**src/rtl/shifter_pipe_if.sv**
```systemverilog
// shifter_pipe_if: operand/result bus with valid/ready handshakes for shifter_pipe
interface shifter_pipe_if #(
  parameter int DATA_WIDTH = 32,
  parameter int SHAMT_WIDTH = 5
);
  logic in_valid;
  logic in_ready;
  logic [DATA_WIDTH-1:0] A;
  logic [SHAMT_WIDTH-1:0] B;
  logic [1:0] Shiftop;
  logic out_valid;
  logic out_ready;
  logic [DATA_WIDTH-1:0] Result;
  modport master (
    output in_valid, A, B, Shiftop, out_ready,
    input  in_ready, out_valid, Result
  );
  modport slave (
    input  in_valid, A, B, Shiftop, out_ready,
    output in_ready, out_valid, Result
  );
endinterface

```
**src/rtl/shifter_pipe.sv**
```systemverilog
// shifter_pipe: pipelined SLL/SRL/SRA/ROR barrel shifter with valid/ready flow control
module shifter_pipe #(
  parameter int DATA_WIDTH = 32,
  parameter int SHAMT_WIDTH = 5,
  parameter int STAGES = 2
) (
  input logic clk,
  input logic rst,
  shifter_pipe_if.slave bus
);
  localparam logic [1:0] SLL = 2'b00;
  localparam logic [1:0] ROR = 2'b01;
  localparam logic [1:0] SRA = 2'b11;
  logic [STAGES-1:0] v_q, v_d, s_q, s_d;
  logic [DATA_WIDTH-1:0] d_q [STAGES];
  logic [DATA_WIDTH-1:0] d_d [STAGES];
  logic [SHAMT_WIDTH-1:0] b_q [STAGES];
  logic [SHAMT_WIDTH-1:0] b_d [STAGES];
  logic [1:0] op_q [STAGES];
  logic [1:0] op_d [STAGES];
  logic adv;
  logic unused_tail;
  // one shift level by 2^k; right shifts take their fill from the mode (zero, carried sign, or wrapped bits)
  function automatic logic [DATA_WIDTH-1:0] level(input logic [DATA_WIDTH-1:0] x, input int k,
                                                  input logic [1:0] op, input logic s);
    int n;
    logic [DATA_WIDTH-1:0] fill;
    n = 1 << k;
    fill = op == ROR ? x << (DATA_WIDTH - n) : op == SRA ? {DATA_WIDTH{s}} << (DATA_WIDTH - n) : '0;
    return op == SLL ? x << n : (x >> n) | fill;
  endfunction
  assign adv = !v_q[STAGES-1] || bus.out_ready;
  assign bus.in_ready = rst && adv;
  assign bus.out_valid = v_q[STAGES-1];
  assign bus.Result = d_q[STAGES-1];
  assign unused_tail = ^{s_q[STAGES-1], b_q[STAGES-1], op_q[STAGES-1]};
  // stage inputs from the predecessor register, then the shift levels assigned to each stage
  always_comb begin
    v_d[0] = bus.in_valid;
    s_d[0] = bus.A[DATA_WIDTH-1];
    d_d[0] = bus.A;
    b_d[0] = bus.B;
    op_d[0] = bus.Shiftop;
    for (int i = 1; i < STAGES; i++) begin
      v_d[i] = v_q[i-1];
      s_d[i] = s_q[i-1];
      d_d[i] = d_q[i-1];
      b_d[i] = b_q[i-1];
      op_d[i] = op_q[i-1];
    end
    for (int i = 0; i < STAGES; i++)
      for (int k = 0; k < SHAMT_WIDTH; k++)
        if (k * STAGES / SHAMT_WIDTH == i && b_d[i][k]) d_d[i] = level(d_d[i], k, op_d[i], s_d[i]);
  end
  // whole pipe advances together; a held output stalls every stage, bubbles included
  always_ff @(posedge clk)
    if (!rst) begin
      v_q <= '0;
      s_q <= '0;
      d_q <= '{default: '0};
      b_q <= '{default: '0};
      op_q <= '{default: '0};
    end else if (adv) begin
      v_q <= v_d;
      s_q <= s_d;
      d_q <= d_d;
      b_q <= b_d;
      op_q <= op_d;
    end
endmodule

```
**src/flat_wrapper.sv**
```systemverilog
// flat-port wrapper written by rule: the top's interface ports become plain ports
module shifter_pipe_flat 
#(
  parameter int DATA_WIDTH = 32,
  parameter int SHAMT_WIDTH = 5,
  parameter int STAGES = 2
)
  (clk, rst, bus_in_valid, bus_A, bus_B, bus_Shiftop, bus_out_ready, bus_in_ready, bus_out_valid, bus_Result);
  shifter_pipe_if #(.DATA_WIDTH(DATA_WIDTH), .SHAMT_WIDTH(SHAMT_WIDTH)) bus_i ();
  input logic clk;
  input logic rst;
  input wire logic [$bits(bus_i.in_valid)-1:0] bus_in_valid;
  input wire logic [$bits(bus_i.A)-1:0] bus_A;
  input wire logic [$bits(bus_i.B)-1:0] bus_B;
  input wire logic [$bits(bus_i.Shiftop)-1:0] bus_Shiftop;
  input wire logic [$bits(bus_i.out_ready)-1:0] bus_out_ready;
  output wire logic [$bits(bus_i.in_ready)-1:0] bus_in_ready;
  output wire logic [$bits(bus_i.out_valid)-1:0] bus_out_valid;
  output wire logic [$bits(bus_i.Result)-1:0] bus_Result;
  assign bus_i.in_valid = bus_in_valid;
  assign bus_i.A = bus_A;
  assign bus_i.B = bus_B;
  assign bus_i.Shiftop = bus_Shiftop;
  assign bus_i.out_ready = bus_out_ready;
  assign bus_in_ready = bus_i.in_ready;
  assign bus_out_valid = bus_i.out_valid;
  assign bus_Result = bus_i.Result;
  shifter_pipe #(.DATA_WIDTH(DATA_WIDTH), .SHAMT_WIDTH(SHAMT_WIDTH), .STAGES(STAGES)) u_core (.clk(clk), .rst(rst), .bus(bus_i));
endmodule
```
**config.mk**
```make
export PLATFORM = asap7
export DESIGN_NAME = shifter_pipe_flat
export DESIGN_NICKNAME = d
export VERILOG_FILES = /design/src/rtl/shifter_pipe_if.sv /design/src/rtl/shifter_pipe.sv /design/src/flat_wrapper.sv
export SDC_FILE = /design/constraint.sdc
export NUM_CORES = 1
export LEC_CHECK = 0
export BUFFER_PORTS_ARGS = -buffer_cell BUFx2_ASAP7_75t_R
export CAP_MARGIN = 20
export CORE_ASPECT_RATIO = 0.9
export CORE_MARGIN = 2
export CORE_UTILIZATION = 35
export CORNER = TC
export DETAILED_ROUTE_END_ITERATION = 12
export PLACE_DENSITY = 0.59
export REMOVE_ABC_BUFFERS = 1
export SLEW_MARGIN = 20
export SYNTH_ARGS = -nofsm -noshare
export SYNTH_HDL_FRONTEND = slang
export SYNTH_SLANG_ARGS = --single-unit
```
**constraint.sdc**
```tcl
# times in ps, capacitances in fF
create_clock -name clk -period 330 [get_ports clk]
set_clock_uncertainty 10 [all_clocks]
set_input_delay 16.5 -clock clk [delete_from_list [all_inputs] [get_ports clk]]
set_output_delay 16.5 -clock clk [all_outputs]
set_load 2 [all_outputs]
```
==> results.md, run 1 <==
* Fillers at 1539
* Max Cap Violations at 0
* Seq/Total Area, Yosys at between 10% and 20%
* Ys Warns at 1
* Top_reg_cell synth: DFFHQNx1
* RSZ-0062 raised after global routing: false
* Post-synthesis cell area at ~110 sq um
* Clock buffer depth at 2
* R2R depth at 6
* Clock power frac at 24.0%
* Post-CTS Resized at 0
* WL M3 at ~1500 microns
* # setup viols final at 0
* Final nets at 985
* Post-synth top area share at 19.2%
* Most frequent cells in the layout: OA21x2 (115), OA211x2 (93), BUFx2 (89), INVx1 (75), DFFHQNx1 (70)
* Critical Path RT at about 380 ps
* Worst hold slack at 7.26 ps
* Fin crit share at 87.3%
* Area share of fa/ha/maj cells after synthesis at 0%
* Root buffer cell: BUFx4
* Slew at the pin closest to its max-slew limit at 121 ps
* Power Dens Cells at 7500 mW/mm^2
* CTS tree: done
* Sequential share of power at 35.7%
* Asr flop ratio synth at 0%
* Arr. time, crit path at 337 ps
* Worst min path class: in -> reg
* GP Congestion at 0.626
* Flop2flop setup slack at about 42 ps
* Critical setup path kind: reg -> reg
* Outcome: finished clean
* Core Rows at a little over 60
* Sw Pwr at 0.280 mW
* Final wirelength at 3280 microns
* Max Slew Vio Count at 0
* M4 routed WL at 430 microns
* Leading cell type in the layout, fill and taps excluded: OA21x2
* Worst Hold Launch: bus_A[31]
* Wl on M2 at 1280 microns
* First-pass GRT wire length at 4830 microns
* Share of cells above drive strength 1 at 49.5%
* Endpoint, Worst Hold: u_core.s_q[0]
* Post-Route Setup TNS at 0 ps
* Synth-to-layout area growth at 4.55%
* Clock Sinks at between 70 and 80
* Pint at between 0.5 and 0.6 mW
* Vias per inst at 9.22
* Main combinational cell family by area after synthesis: compound AO/OA/AOI/OAI gates
* ANT nets after route at 0
* DRT Pass-1 Iters at 4
* Global route overflow at 0
* Initial Utilization at between 30% and 40%
* Rel. slew slack at 62.1%
* Synthesized-area fraction occupied by and/or/nand/nor cells at 23.3%
* Largest net degree at the start of global routing at 81
* IR Drop Worst-Case VDD at 0.00257 V
* DP Cell Count at 1041
* Yosys top cell by area: DFFHQNx1
* DR iter-0 viols at between 300 and 400
* Hold path depth at 4
* Crit Reg-Reg Startpoint: u_core.op_d[1]
* Vias in the first global route at 8158
* Via count at 9855
* N_diodes at 0
* Critical path capture point type: register
* Final Hold Fails at 0
* Synth area leaders: DFFHQNx1 (19%), OA21x2 (11%), OA211x2 (10%)
* Final min period at slightly below 300 ps
* Fmax at 3.47 GHz
* H-Tree Depth at 3
* Die width at 22.5 microns
* CP Max Fanout at 41
* Overall Global Routing Usage at 8.02%
* Io pins at 77
* Mean post-synth cell area at ~0.11 sq um
* Gate power share at roughly two fifths
* Clock buffer count from CTS at 9
* Clk Latency, worst-skew pair at approximately 65 ps
* Post-synthesis compound-gate area fraction at 44.8%
* Port bufs at 76
* Unique cell type count in the Yosys netlist at 38
* Reg2reg end: u_core.bus.Result[11]
* Die area at 466 sq um
* #FFs+latches synth at 71
* Hpwl dp at 2390 microns
* Die height at 20.7 microns
* DRC at 0
* Post-layout util at ~37%
* P_leak at 93.4 nW
* Postcts setup bufs at 0
* Per-cell routed wire length at 3.07 microns
* Core Box Area at 304 sq um
* Switching fraction of total power at between 30% and 40%
* Synth Instances at 942
* Non-Filler Instances at approximately 1.1k
* XOR/XNOR Fraction of Synth Area at 0%
* Critical path launch point type: register
* Clock slew at reported path FFs at 24 ps
[sequential cells by signal, summed over array words and instances (netlist names)]
name	flops
u_core.b_d	2
u_core.bus.Result	32
u_core.d_q	32
u_core.op_d	2
u_core.s_q	1
u_core.v_q	2
[critical path: stages (launching register included)]
cell,delay (ps)
DFFHQNx1,67
BUFx6f,36
NOR3x1,23
OR2x2,38
OA22x2,33
AO221x1,29
OA211x2,35
[layer usage]
metal	GRT usage (%)	vias to the layer above	part of all wire [%]
M7	0	-	0
M1	-	3542	-
M6	0	0	0
M3	14.8	880	45
M2	19.8	5342	39
M5	1.91	0	2.9
M4	2.54	91	13
[metrics by stage]
stage          cell area, sq um  total power [mW]  setup slack (ps)
4_1_cts                     113             0.847              43.1
6_report                    113             0.848              41.9
3_5_place_dp                110             0.649              42.4
2_1_floorplan              97.7             0.557              -103
5_1_grt                     113             0.871              32.5
3_3_place_gp                110             0.648              41.1
[final cells by class]
class	count	area (sq um)	area share [%]
Sequential cell	71	20.7	18.3
Inverter	76	3.34	2.95
Timing Repair Buffer	119	9.71	8.59
Tap cell	122	3.56	3.15
Multi-Input combinational cell	665	73.6	65.2
Clock buffer	16	2.04	1.81
[power groups by stage]
stage          Combinational (mW)  Clock (mW)  Sequential (mW)
2_1_floorplan               0.240           0            0.317
3_3_place_gp                0.336           0            0.312
3_5_place_dp                0.336           0            0.313
4_1_cts                     0.339       0.205            0.302
5_1_grt                     0.355       0.212            0.303
6_report                    0.342       0.204            0.302
[cells in the mapped netlist, types with 7 or more instances]
master,instances
AND4x1,32
AND3x1,53
OR4x1,18
AO21x1,60
BUFx6f,7
OA21x2,115
OR3x1,27
BUFx2,110
DFFHQNx1,71
AOI211x1,16
AND5x1,10
OA211x2,93
OA22x2,8
AND2x2,39
AO22x1,17
AO211x2,20
AO32x1,19
AO221x1,31
OR5x1,10
OR2x2,42
BUFx3,10
NOR2x1,13
INVx1,75
NAND2x1,20
[logic make-up (layout without fill, tap and decap cells)]
kind of cell / Yosys count / after routing
AO/OA/AOI/OAI: 396 / 396
buffers and inverters: 206 / 211
flip-flops: 71 / 71
AND/OR/NAND/NOR: 269 / 269
[worst max path at each step]
stage                               from               endpoint  slack, ps  depth (start not counted)
after floorplan           u_core.op_d[1]  u_core.bus.Result[10]       -103                          5
after global placement    bus_Shiftop[0]         u_core.d_q[56]         41                          6
after detailed placement  bus_Shiftop[0]         u_core.d_q[56]         42                          6
after CTS                 u_core.op_d[1]  u_core.bus.Result[11]         43                          6
after global routing      u_core.op_d[1]   u_core.bus.Result[4]         32                          6
final                     u_core.op_d[1]  u_core.bus.Result[11]         42                          6
[what timing repair did]
action	4_1_cts	5_1_grt
hold buffers	12	0
endpoints found under the setup margin	0	0
hold endpoints to repair	8	0
No activity file was read; power rests on OpenSTA's default activity.
==> inputs of run 2 (changes only) <==
--- a/config.mk
+++ b/config.mk
@@ -7,6 +7,4 @@
 export LEC_CHECK = 0
 export BUFFER_PORTS_ARGS = -buffer_cell BUFx2_ASAP7_75t_R
-export CAP_MARGIN = 20
-export CORE_ASPECT_RATIO = 0.9
 export CORE_MARGIN = 2
 export CORE_UTILIZATION = 35
==> constraint.sdc (replaced) <==
# times in ps, capacitances in fF
create_clock -name clk -period 330 [get_ports clk]
set_clock_uncertainty 10 [all_clocks]
set_input_delay 0 -clock clk [delete_from_list [all_inputs] [get_ports clk]]
set_output_delay 0 -clock clk [all_outputs]
set_load 2 [all_outputs]
==> run 2 against run 1 <==
Combinational power about the same; hold slack got worse by 1.4 ps; worst setup slack got worse by 10 ps; clock power increased by 6%; sequential cell count unchanged; largest cell class unchanged; largest power group unchanged.
==> results.md, run 2 (synthesis results as in run 1) <==
* M4 usage at 2.13% (-0.41 points)
* Power Dens Cells at 7580 mW/mm^2 (+0.99%)
* Slew at the pin closest to its max-slew limit at 125 ps (+3.98 ps)
* Core Rows at 64 (+4.9%)
* Max Slew Vio Count at 0 (unchanged)
* Critical Path RT at 379 ps (about the same)
* Synth-to-layout area growth at 5.04%
* Largest net degree at the start of global routing at 60 (-26%)
* Critical path capture point type: register
* Global route overflow at 0 (unchanged)
* Worst Hold Launch: bus_out_ready
* Die height at 21.6 microns (+4.4%)
* WL M3 at 1530 microns (+3.5%)
* Reg2reg end: u_core.bus.Result[22]
* Hpwl dp at 2390 microns (about the same)
* Via count at 9652 (-2.1%)
* ANT nets after route at 0 (unchanged)
* Clock Sinks at 71 (unchanged)
* Final wirelength at 3250 microns (-1.1%)
* Post-layout util at 37.6% (+0.40 points)
* Initial Utilization at 35.7% (+0.22 points)
* Final nets at 988 (+0.30%)
* Critical path launch point type: register
* Port bufs at 76 (unchanged)
* Vias per inst at 8.95 (-2.9%)
* R2R depth at 6 (unchanged)
* Fin crit share at 90.5% (+3.2 points)
* M4 routed WL at 347 microns (-19%)
* DRC at 0 (unchanged)
* Core Box Area at 302 sq um (-0.60%)
* Io pins at 77 (unchanged)
* Leading cell type in the layout, fill and taps excluded: OA21x2
* Final min period at 299 ps (+10.5 ps)
* Per-cell routed wire length at 3.01 microns (-1.9%)
* Vias in the first global route at 8080 (-0.96%)
* Rel. slew slack at 60.8% (-1.2 points)
* Final Instance Area at 114 sq um (+0.48%)
* Worst min path class: in -> reg
* GP Congestion at 0.613 (-1.9%)
* Overall Global Routing Usage at 8.04% (+0.020 points)
* Non-Filler Instances at 1078 (+0.84%)
* Final Hold Fails at 0 (unchanged)
* Clock buffer depth at 2 (unchanged)
* Fmax at 3.35 GHz (-3.5%)
* First-pass GRT wire length at 4760 microns (-1.3%)
* N_diodes at 0 (unchanged)
* M2 usage at 19.5% (-0.30 points)
* Postcts setup bufs at 0 (unchanged)
* # setup viols final at 0 (unchanged)
* Clk Latency, worst-skew pair at 64 ps (about the same)
* Most frequent cells in the layout: OA21x2 (115), BUFx2 (94), OA211x2 (93), INVx1 (75), DFFHQNx1 (70)
* CP Max Fanout at 34 (-17%)
* P_leak at 93.6 nW (+0.32%)
* H-Tree Depth at 3 (unchanged)
* Root buffer cell: BUFx4
* Flop2flop setup slack at 31 ps (-10 ps)
* Layer with the highest usage: M2
* Endpoint, Worst Hold: u_core.d_q[37]
* Outcome: finished clean
* Clock buffer count from CTS at 9 (unchanged)
* Hold path depth at 5 (+1)
* CTS tree: done
* Clock slew at reported path FFs at 25 ps (about the same)
* Die area at 465 sq um (about the same)
* Wl on M2 at 1290 microns (+0.55%)
* Post-CTS Hold Buffers at 17 (+5)
* DRT Pass-1 Iters at 5 (+1)
* RSZ-0062 raised after global routing: false
* Arr. time, crit path at 348 ps (+11 ps)
* Worst hold slack at 5.81 ps (-1.45 ps)
* IR Drop Worst-Case VDD at 0.00253 V (-1.3%)
* Die width at 21.6 microns (-4.2%)
* Max Cap Violations at 0 (unchanged)
* Grt M3 use at 15.7% (+0.84 points)
* Crit Reg-Reg Startpoint: u_core.op_d[0]
* Share of cells above drive strength 1 at 49.7% (+0.16 points)
* DP Cell Count at 1045 (+0.38%)
* DR iter-0 viols at 295 (-24%)
* Post-CTS Resized at 0 (unchanged)
* Critical setup path kind: reg -> reg
* Placed instance area at 110 sq um (unchanged)
[run 2: worst max-delay path by stage]
stage,startpoint,to,slack (ps),cells past startpoint
final,u_core.op_d[0],u_core.bus.Result[22],31,6
after global routing,u_core.op_d[0],u_core.bus.Result[17],19,6
after CTS,u_core.op_d[0],u_core.bus.Result[14],28,6
after detailed placement,bus_Shiftop[0],u_core.d_q[56],29,6
after global placement,bus_Shiftop[0],u_core.d_q[56],28,6
after floorplan,u_core.op_d[1],u_core.bus.Result[10],-103,5
[run 2: final cells by class]
class	instances	area, sq um
Timing Repair Buffer	122	9.90
Clock inverter	2	0.175
Fill cell	1537	189
Clock buffer	14	2.04
Sequential cell	71	20.7
Inverter	76	3.34
Multi-Input combinational cell	665	73.6
Tap cell	128	3.73
[run 2: worst max-delay path: stages (launching register included)]
cell and delay (ps):
DFFHQNx1 59, BUFx3 50, NOR3x1 35, OR2x2 49, AO21x1 29, OA211x2 35
AO21x1 23
[run 2: layer usage]
| layer | share of wire (%) | up-vias |
|---|---|---|
| M1 | - | 3548 |
| M2 | 40 | 5285 |
| M3 | 47 | 758 |
| M4 | 11 | 61 |
| M5 | 2.6 | 0 |
| M6 | 0 | 0 |
| M7 | 0 | - |
[run 2: where the power goes]
part / leakage [nW] / switching (mW) / total (mW) / internal [mW]
Combinational: 74.6 / 0.174 / 0.343 / 0.168
Clock: 2.98 / 0.0931 / 0.216 / 0.123
Sequential: 16.1 / 0.0154 / 0.302 / 0.286
Total: 93.6 / 0.283 / 0.860 / 0.578
[run 2: through the flow]
stage / TNS, ps / setup slack [ps] / power, mW
finish: 0 / 31.4 / 0.860
global route: 0 / 19.1 / 0.885
CTS: 0 / 27.6 / 0.860
detailed placement: 0 / 29.4 / 0.648
global placement: 0 / 28.3 / 0.649
floorplan: -3068 / -103 / 0.557
==> inputs of run 3 (changes only) <==
- CAP_MARGIN: unset -> 20
- CTS_BUF_LIST: unset -> BUFx8_ASAP7_75t_R
==> run 3 against run 2 <==
Total power shrank 2.1%; maximum frequency grew 0.18%; cell area shrank 0.46%; register-to-register slack is essentially flat; critical path depth is the same; worst setup slack gained 0.55 ps; combinational power is essentially flat; final cell count shrank 0.46%; critical endpoint unchanged; largest cell class unchanged.
==> results.md, run 3 (synthesis results as in run 1) <==
* Outcome: finished clean
* Fin crit share at 90.3% (-0.17 points)
* CP Max Fanout at 34 (unchanged)
* Final setup margin at 32.0 ps (+0.547 ps)
* Global route overflow at 0 (unchanged)
* Crit Reg-Reg Startpoint: u_core.op_d[0]
* Final nets at 983 (-0.51%)
* Io pins at 77 (unchanged)
* Final Hold Fails at 0 (unchanged)
* Sw Pwr at 0.286 mW (+1.2%)
* Worst min path class: in -> reg
* Gate power share at 40.5% (+0.7 points)
* Final min period at 298 ps (-0.547 ps)
* Rel. slew slack at 60.7% (-0.18 points)
* Post-Route Setup TNS at 0 ps (unchanged)
* Largest net degree at the start of global routing at 60 (unchanged)
* GP Congestion at 0.613 (unchanged)
* Leading cell type in the layout, fill and taps excluded: OA21x2
* Clock buffer depth at 2 (unchanged)
* DR iter-0 viols at 264 (-11%)
* Critical path capture point type: register
* Final wirelength at 3240 microns (-0.12%)
* Overall Global Routing Usage at 8.02% (-0.016 points)
* WL M3 at 1520 microns (-0.26%)
* Switching fraction of total power at 34.0% (+1.1 points)
* Final Instance Area at 113 sq um (-0.46%)
* R2R depth at 6 (unchanged)
* Post-layout util at 37.4% (-0.17 points)
* Die width at 21.6 microns (unchanged)
* Non-Filler Instances at 1073 (-0.46%)
* Via count at 9565 (-0.90%)
* DP Cell Count at 1045 (unchanged)
* Vias per inst at 8.91 (-0.44%)
* Postcts setup bufs at 0 (unchanged)
* Hold path depth at 4 (-1)
* Clk Latency, worst-skew pair at 54 ps (-10 ps)
* Flop2flop setup slack at 32 ps (about the same)
* Core Rows at 64 (unchanged)
* Pwr Total at 0.842 mW (-2.1%)
* Critical path launch point type: register
* Hpwl dp at 2390 microns (unchanged)
* DRC at 0 (unchanged)
* Clock power frac at 23.4% (-1.7 points)
* Top routing layer in use: M5
* Fmax at 3.36 GHz (+0.18%)
* Max Cap Violations at 0 (unchanged)
* Share of cells above drive strength 1 at 49.3% (-0.37 points)
* Reg2reg end: u_core.bus.Result[22]
* Post-CTS Resized at 0 (unchanged)
* Max Slew Vio Count at 0 (unchanged)
* Clock Sinks at 71 (unchanged)
* Place WS at 29.4 ps (unchanged)
* DRT Pass-1 Iters at 4 (-1)
* H-Tree Depth at 3 (unchanged)
* Root buffer cell: BUFx8
* Pint at 0.556 mW (-3.7%)
* Most frequent cells in the layout: OA21x2 (115), OA211x2 (93), BUFx2 (88), INVx1 (76), DFFHQNx1 (70)
* Worst hold slack at 3.48 ps (-2.34 ps)
* P_leak at 92.9 nW (-0.76%)
* Power Dens Cells at 7450 mW/mm^2 (-1.7%)
* Wl on M2 at 1290 microns (+0.23%)
* Per-cell routed wire length at 3.02 microns (+0.34%)
* ANT nets after route at 0 (unchanged)
* Sequential share of power at 36.1% (+1.0 points)
* Die area at 465 sq um (unchanged)
* Placed instance area at 110 sq um (unchanged)
* Post-CTS Hold Buffers at 12 (-5)
* Clock slew at reported path FFs at 15 ps (-9 ps)
* Slew at the pin closest to its max-slew limit at 126 ps (+0.589 ps)
* Worst Hold Launch: bus_A[31]
* RSZ-0062 raised after global routing: false
* Endpoint, Worst Hold: u_core.s_q[0]
* Die height at 21.6 microns (unchanged)
* Critical setup path kind: reg -> reg
* Synth-to-layout area growth at 4.56%
* # setup viols final at 0 (unchanged)
* Core Box Area at 302 sq um (unchanged)
* Initial Utilization at 35.7% (unchanged)
* Port bufs at 76 (unchanged)
* Critical Path RT at 368 ps (-11 ps)
* Clock buffer count from CTS at 9 (unchanged)
* IR Drop Worst-Case VDD at 0.00265 V (+4.8%)
* Vias in the first global route at 8090 (+0.12%)
* CTS tree: done
* Arr. time, crit path at 336 ps (-12 ps)
* First-pass GRT wire length at 4760 microns (unchanged)
* N_diodes at 0 (unchanged)
* M4 routed WL at 352 microns (+1.4%)
[run 3: cell types whose count changed in the layout (fill, tap and decap cells not counted), sizes merged]
cell / previous run / this run
BUF: 136 / 126
INV: 78 / 83
[run 3: worst max-delay path, stage by stage, from the launching register on]
cell	delay [ps]
DFFHQNx1	57
BUFx3	51
NOR3x1	35
OR2x2	50
AO21x1	29
OA211x2	34
AO21x1	23
[run 3: how the worst max path moves through the flow]
stage	end	slack, ps	from	depth (start not counted)
after floorplan	u_core.bus.Result[10]	-103	u_core.op_d[1]	5
after global placement	u_core.d_q[56]	28	bus_Shiftop[0]	6
after detailed placement	u_core.d_q[56]	29	bus_Shiftop[0]	6
after CTS	u_core.bus.Result[14]	29	u_core.op_d[0]	6
after global routing	u_core.bus.Result[18]	20	u_core.op_d[0]	6
final	u_core.bus.Result[22]	32	u_core.op_d[0]	6
[run 3: cell type report]
class | instances | area (sq um)
fillers | 1532 | 189
clock buffers | 9 | 1.57
well taps | 128 | 3.73
inverters | 76 | 3.34
clock inverters | 7 | 0.481
repair buffers | 117 | 9.54
flip-flops and latches | 71 | 20.7
multi-input cells | 665 | 73.6
[run 3: power by group through the flow]
| stage | clock network [mW] | logic, mW | registers, mW |
|---|---|---|---|
| after floorplan | 0 | 0.240 | 0.317 |
| after global placement | 0 | 0.337 | 0.312 |
| after detailed placement | 0 | 0.336 | 0.312 |
| after CTS | 0.199 | 0.339 | 0.304 |
| after global routing | 0.206 | 0.355 | 0.305 |
| final | 0.197 | 0.341 | 0.304 |
[run 3: per-layer routing]
metal	global-route usage, %	up-vias
M7	0	-
M6	0	0
M5	1.52	0
M4	2.12	51
M3	15.7	743
M2	19.5	5233
M1	-	3538
